$ cat config.mk
export PLATFORM = asap7
export DESIGN_NAME = move_collector
export DESIGN_NICKNAME = d
export VERILOG_FILES = /design/src/rtl/move_collector.sv
export SDC_FILE = /design/constraint.sdc
export NUM_CORES = 1
export LEC_CHECK = 0
export ABC_CLOCK_PERIOD_IN_PS = 230
export BUFFER_PORTS_ARGS = -buffer_cell BUFx2_ASAP7_75t_R
export CORE_MARGIN = 1
export CORE_UTILIZATION = 41
export CORNER = BC
export DETAILED_ROUTE_END_ITERATION = 10
export PLACE_DENSITY = 0.62
export SYNTH_ARGS = -nofsm -noshare
export SYNTH_HDL_FRONTEND = slang
export SYNTH_SLANG_ARGS = --single-unit
$ cat constraint.sdc
# times in ps, capacitances in fF
create_clock -name clk -period 230 [get_ports clk]
set_input_delay 11.5 -clock clk [delete_from_list [all_inputs] [get_ports clk]]
set_output_delay 11.5 -clock clk [all_outputs]
set_load 2 [all_outputs]
$ cat src/rtl/move_collector.sv
// Snapshots one square's 16 incoming ray/knight move words on start and streams
// every non-empty slot, in fixed direction order, as a decoded move record.
module move_collector #(
   parameter int NUM_DIR = 16
) (
   input  logic        clk,
   input  logic        rst_n,
   input  logic [5:0]  pos,
   input  logic        start,
   input  logic [10:0] U_move,
   input  logic [10:0] D_move,
   input  logic [10:0] L_move,
   input  logic [10:0] R_move,
   input  logic [10:0] UL_move,
   input  logic [10:0] UR_move,
   input  logic [10:0] DL_move,
   input  logic [10:0] DR_move,
   input  logic [7:0]  UUL_move,
   input  logic [7:0]  UUR_move,
   input  logic [7:0]  LLU_move,
   input  logic [7:0]  RRU_move,
   input  logic [7:0]  DDL_move,
   input  logic [7:0]  DDR_move,
   input  logic [7:0]  LLD_move,
   input  logic [7:0]  RRD_move,
   output logic        mv_valid,
   input  logic        mv_ready,
   output logic [5:0]  mv_from,
   output logic [5:0]  mv_to,
   output logic [4:0]  mv_flags,
   output logic [3:0]  mv_dir,
   output logic        busy,
   output logic        done,
   output logic [4:0]  count
);

   typedef enum logic [1:0] {IDLE, SCAN, EMIT, DONE} state_t;

   state_t               state_r;
   logic [10:0]          ray_r [8];
   // Knight snapshot keeps {word[7], word[5:0]}; bit 6 only matters for emptiness.
   logic [6:0]           kn_r [8];
   logic [5:0]           pos_r;
   logic [NUM_DIR-1:0]   mask_r;

   logic [10:0]          ray_in_s [8];
   logic [7:0]           kn_in_s [8];
   logic [NUM_DIR-1:0]   mask_in_s;
   logic                 sel_found_s;
   logic [3:0]           sel_idx_s;
   logic [5:0]           sel_from_s;
   logic [4:0]           sel_flags_s;

   // Returns {found, index} of the lowest set bit of the mask.
   function automatic logic [4:0] lowest_set(input logic [NUM_DIR-1:0] m);
      logic [4:0] res;
      res = 5'd0;
      for (int i = NUM_DIR - 1; i >= 0; i--) begin
         if (m[i]) begin
            res = {1'b1, 4'(i)};
         end
      end
      return res;
   endfunction

   assign ray_in_s[0] = U_move;   assign ray_in_s[1] = D_move;
   assign ray_in_s[2] = L_move;   assign ray_in_s[3] = R_move;
   assign ray_in_s[4] = UL_move;  assign ray_in_s[5] = UR_move;
   assign ray_in_s[6] = DL_move;  assign ray_in_s[7] = DR_move;
   assign kn_in_s[0]  = UUL_move; assign kn_in_s[1]  = UUR_move;
   assign kn_in_s[2]  = LLU_move; assign kn_in_s[3]  = RRU_move;
   assign kn_in_s[4]  = DDL_move; assign kn_in_s[5]  = DDR_move;
   assign kn_in_s[6]  = LLD_move; assign kn_in_s[7]  = RRD_move;

   // Non-empty mask of the live inputs, ray slots in the low byte.
   always_comb begin
      mask_in_s = '0;
      for (int i = 0; i < 8; i++) begin
         mask_in_s[i]     = (ray_in_s[i] != 11'h000);
         mask_in_s[i + 8] = (kn_in_s[i] != 8'h00);
      end
   end

   // Priority select and decode of the next pending slot from the snapshot.
   always_comb begin
      sel_found_s = 1'b0;
      sel_idx_s   = 4'd0;
      sel_from_s  = 6'd0;
      sel_flags_s = 5'd0;
      {sel_found_s, sel_idx_s} = lowest_set(mask_r);
      if (sel_idx_s[3] == 1'b0) begin
         sel_from_s  = ray_r[sel_idx_s[2:0]][5:0];
         sel_flags_s = ray_r[sel_idx_s[2:0]][10:6];
      end else begin
         sel_from_s  = kn_r[sel_idx_s[2:0]][5:0];
         sel_flags_s = {kn_r[sel_idx_s[2:0]][6], 4'b0000};
      end
   end

   // Control FSM with snapshot storage and registered record outputs.
   always_ff @(posedge clk or negedge rst_n) begin
      if (!rst_n) begin
         state_r  <= IDLE;
         pos_r    <= 6'd0;
         mask_r   <= '0;
         mv_valid <= 1'b0;
         mv_from  <= 6'd0;
         mv_to    <= 6'd0;
         mv_flags <= 5'd0;
         mv_dir   <= 4'd0;
         busy     <= 1'b0;
         done     <= 1'b0;
         count    <= 5'd0;
         for (int i = 0; i < 8; i++) begin
            ray_r[i] <= 11'h000;
            kn_r[i]  <= 7'h00;
         end
      end else begin
         case (state_r)
            IDLE: begin
               done <= 1'b0;
               if (start) begin
                  for (int i = 0; i < 8; i++) begin
                     ray_r[i] <= ray_in_s[i];
                     kn_r[i]  <= {kn_in_s[i][7], kn_in_s[i][5:0]};
                  end
                  pos_r   <= pos;
                  mask_r  <= mask_in_s;
                  count   <= 5'd0;
                  busy    <= 1'b1;
                  state_r <= SCAN;
               end
            end
            SCAN: begin
               if (!sel_found_s) begin
                  done    <= 1'b1;
                  state_r <= DONE;
               end else begin
                  mv_from  <= sel_from_s;
                  mv_to    <= pos_r;
                  mv_flags <= sel_flags_s;
                  mv_dir   <= sel_idx_s;
                  mv_valid <= 1'b1;
                  state_r  <= EMIT;
               end
            end
            EMIT: begin
               if (mv_ready) begin
                  mask_r[mv_dir] <= 1'b0;
                  count          <= count + 5'd1;
                  mv_valid       <= 1'b0;
                  state_r        <= SCAN;
               end
            end
            DONE: begin
               done    <= 1'b0;
               busy    <= 1'b0;
               state_r <= IDLE;
            end
            default: begin
               mv_valid <= 1'b0;
               busy     <= 1'b0;
               done     <= 1'b0;
               state_r  <= IDLE;
            end
         endcase
      end
   end

endmodule

==> metrics.txt <==
area occupied by multi-input gates 69.49 um2; first-pass GRT wire length 6.569 mm; share of power burned in registers 0.320; maximum vdd ir drop 11,220 uV; worst-case clock skew 5.446 ps; switching power 3.106 mW; proportion of layout cells with a drive suffix above 1 0.5137; Max Clock Freq 4.000 GHz; share of power burned in combinational logic 0.551; PwrDens 36,480 mW/mm2; fraction of power spent switching nets 0.3671; Max FO, Critical Path 8; clock latency at the later pin of the worst-skew pair 67 ps; maximum count of clock buffers along a single path 2; shortest clock period the worst path allows after layout 250.0 ps; share of the yosys chip area belonging to registers 0.4924; Synth top area share 0.4924; worst-margin pin slew 114.6 ps; total count of hold-check failures in the final report 0; Register Area 74.68 um2; Inserted Diodes 0; num rows 70; internal power 5.355 mW; setup slack after layout -19.99 ps; Inserted Clock Buffers 17; first-pass iteration count of the detailed router 4; post-synthesis register bit count 197; fill cell count 1,800; vias in the first global route 11,980; vias 14,420; sum of negative setup slack -173.8 ps; pre-CTS setup slack -15.86 ps; number of warnings issued by yosys 1; number of remaining DRC errors 0; count of clock tree sinks 197; Post-synth top flop DFFASRHQNx1_ASAP7_75t_R; fraction of synthesis flops using an asynchronous set or reset pin 1.000; CTS tree built; run status finished, violations left; starting utilization of the core area 0.4186; number of I/O port buffers 190; core area 362.3 um2; Critical Path Source Type register; via density per instance 6.517; category of the most critical setup path reg2reg; worst rel slew slack 0.6418; post-detailed-routing wire length 4.731 mm; mean routed wirelength per cell 2.138 um; overall track demand over capacity in global routing 0.1150; total overflow reported by the global router 0; register clock-pin slew on the reported worst setup and hold paths 15 ps; classification of the worst-slack hold path in2async; unrepaired setup endpoints after global routing yes; synthesized area 151.7 um2; final worst path period share 1.087; Static Leakage 117.9 nW; Die Area 450.8 um2; Pins Over Slew Limit 0; # IOs 191; synthesized instance count 1,035; required time of the critical path 281 ps; Clk pwr share 0.129; H-tree levels 4; iteration-0 DRC count of the detailed router 399; root buf cell BUFx4_ASAP7_75t_R; post-synth cell types 31; HPWL after DPL 3.126 mm; count of endpoints failing setup in the final report 11; final weighted congestion in routability-driven placement 0.5849; Synth-to-Final Area Change 52.93%; syn avg cell area 0.1465 um2; NumNets Final 2,222; worst endpoint data arrival time 301 ps; die height 21.23 um; top area cells in the synthesized netlist DFFASRHQNx1_ASAP7_75t_R, AO21x1_ASAP7_75t_R, NOR2x1_ASAP7_75t_R; depth of the most critical reg-to-reg path 9; final antenna-violating net count 0; failing checks negative setup slack; element type at the critical path end register; pin count of the biggest net entering global routing 66; Die Span X 21.23 um; maximum capacitance violations 0; library cell occupying the most area in the post-synthesis netlist DFFASRHQNx1_ASAP7_75t_R
## cell usage after synthesis, types with 2 or more instances
library cell and number:
AND4x1_ASAP7_75t_R 5, AND3x1_ASAP7_75t_R 8, AO22x1_ASAP7_75t_R 4, OA22x2_ASAP7_75t_R 4
BUFx3_ASAP7_75t_R 5, OR5x1_ASAP7_75t_R 16, AOI211x1_ASAP7_75t_R 7, NOR2x1_ASAP7_75t_R 149
DFFASRHQNx1_ASAP7_75t_R 197, OA211x2_ASAP7_75t_R 32, OR2x2_ASAP7_75t_R 3, OAI21x1_ASAP7_75t_R 21
INVx1_ASAP7_75t_R 56, AO21x1_ASAP7_75t_R 232, AO32x1_ASAP7_75t_R 5, OR3x1_ASAP7_75t_R 10
AND2x2_ASAP7_75t_R 92, BUFx6f_ASAP7_75t_R 4, OA21x2_ASAP7_75t_R 13, AOI221x1_ASAP7_75t_R 7
NAND2x1_ASAP7_75t_R 37, OR4x1_ASAP7_75t_R 25, AOI21x1_ASAP7_75t_R 16, AO221x1_ASAP7_75t_R 18
NAND3x1_ASAP7_75t_R 2, OA31x2_ASAP7_75t_R 3, BUFx2_ASAP7_75t_R 60
## per-layer routing
layer	vias up	track usage	wire length [um]
M7	-	0	0
M3	1017	0.2303	2418
M5	0	0.02652	138
M2	7832	0.2771	1681
M1	5446	-	-
M6	0	0	0
M4	128	0.02934	493
## path summary, 6_finish.rpt
path	from	endpoint	slack [ps]
min reg2reg	mv_valid$_DFFE_PN0P_	mv_valid$_DFFE_PN0P_	48
max reg2reg	mask_r[15]$_DFFE_PN0P_	mv_from[0]$_DFFE_PN0P_	-20
min in group clk	start	mask_r[10]$_DFFE_PN0P_	3
max in group asynchronous	rst_n	kn_r[7]$_DFFE_PN0P_	181
min	rst_n	ray_r[46]$_DFFE_PN0P_	3
max	mask_r[15]$_DFFE_PN0P_	mv_from[0]$_DFFE_PN0P_	-20
## power groups by stage
| stage | Sequential (mW) | Combinational, mW | Clock, mW |
|---|---|---|---|
| after floorplan | 2.61 | 3.16 | 0 |
| after global placement | 2.73 | 3.79 | 0 |
| after detailed placement | 2.72 | 3.81 | 0 |
| after CTS | 2.70 | 4.36 | 1.10 |
| after global routing | 2.73 | 4.86 | 1.13 |
| final | 2.71 | 4.67 | 1.09 |
## state kept, by name, summed over array words and instances (netlist names)
| register | cells |
|---|---|
| kn_r | 56 |
| mv_dir | 4 |
| pos_r | 6 |
| mv_to | 6 |
| busy | 1 |
| mv_from | 6 |
| done | 1 |
| mv_valid | 1 |
| count | 5 |
| ray_r | 88 |
| state_r | 2 |
| mv_flags | 5 |
| mask_r | 16 |
## logic make-up (layout without fill, tap and decap cells)
logic type / Yosys count / in the layout / synth area share
other: 1 / 197 / 0.0002884
AO/OA/AOI/OAI: 363 / 363 / 0.2469
flip-flops: 197 / 197 / 0.4924
buffers and inverters: 125 / 967 / 0.05172
AND/OR/NAND/NOR: 349 / 349 / 0.2087
## cell type report
class                   count  share of cell area
flip-flops and latches    197              0.3220
clock inverters             9            0.006915
well taps                 140             0.01760
tie cells                 197             0.03715
repair buffers            879              0.2868
multi-input cells         712              0.2996
inverters                  56             0.01056
clock buffers              23             0.01936
## critical path, stage by stage, from the launching register on
cell and delay [ps]:
DFFASRHQNx1_ASAP7_75t_R 49, AND2x2_ASAP7_75t_R 20, OA211x2_ASAP7_75t_R 25, OA21x2_ASAP7_75t_R 29
BUFx3_ASAP7_75t_R 20, AND2x2_ASAP7_75t_R 13, OA211x2_ASAP7_75t_R 22, AO21x1_ASAP7_75t_R 17
AOI211x1_ASAP7_75t_R 14, OA31x2_ASAP7_75t_R 21
## placed cells by master (no fill, tap or decap), types with 5 or more instances in the layout
cell,synthesis,layout
OAI21x1_ASAP7_75t_R,21,21
AO21x1_ASAP7_75t_R,232,231
DFFASRHQNx1_ASAP7_75t_R,197,197
AO221x1_ASAP7_75t_R,18,18
BUFx10_ASAP7_75t_R,0,16
AND3x1_ASAP7_75t_R,8,7
BUFx3_ASAP7_75t_R,5,53
AO32x1_ASAP7_75t_R,5,5
TIEHIx1_ASAP7_75t_R,1,197
AOI21x1_ASAP7_75t_R,16,16
OR4x1_ASAP7_75t_R,25,25
NOR2x1_ASAP7_75t_R,149,149
OA211x2_ASAP7_75t_R,32,32
NAND2x1_ASAP7_75t_R,37,36
AND2x2_ASAP7_75t_R,92,89
OA21x2_ASAP7_75t_R,13,13
OR3x1_ASAP7_75t_R,10,10
INVx1_ASAP7_75t_R,56,56
OR5x1_ASAP7_75t_R,16,16
AOI221x1_ASAP7_75t_R,7,7
BUFx6f_ASAP7_75t_R,4,22
BUFx2_ASAP7_75t_R,60,803
AOI211x1_ASAP7_75t_R,7,7
## metrics by stage
| step | utilization | hold slack (ps) | power (mW) | cells | instance area, um2 |
|---|---|---|---|---|---|
| 4_1_cts | 0.5810 | -41.96 | 8.157 | 1921 | 210.5 |
| 3_5_place_dp | 0.4968 | 24.26 | 6.533 | 1559 | 180.0 |
| 2_1_floorplan | - | -5.404 | 5.762 | 1231 | 160.2 |
| 5_1_grt | 0.6402 | 1.806 | 8.721 | 2213 | 231.9 |
| 3_3_place_gp | 0.4968 | 22.10 | 6.516 | 1559 | 180.0 |
| 6_report | 0.6402 | 2.748 | 8.461 | 2213 | 231.9 |
## what timing repair did
item                       4_1_cts  5_1_grt
setup buffers                    6        1
hold endpoints to repair       273      170
hold buffers                   322      289
setup endpoints to repair       11       19
cloned                           2        2
resized for setup                8        4
pin swaps                       11        3
Note: power is estimated with default switching activity, not from simulation.
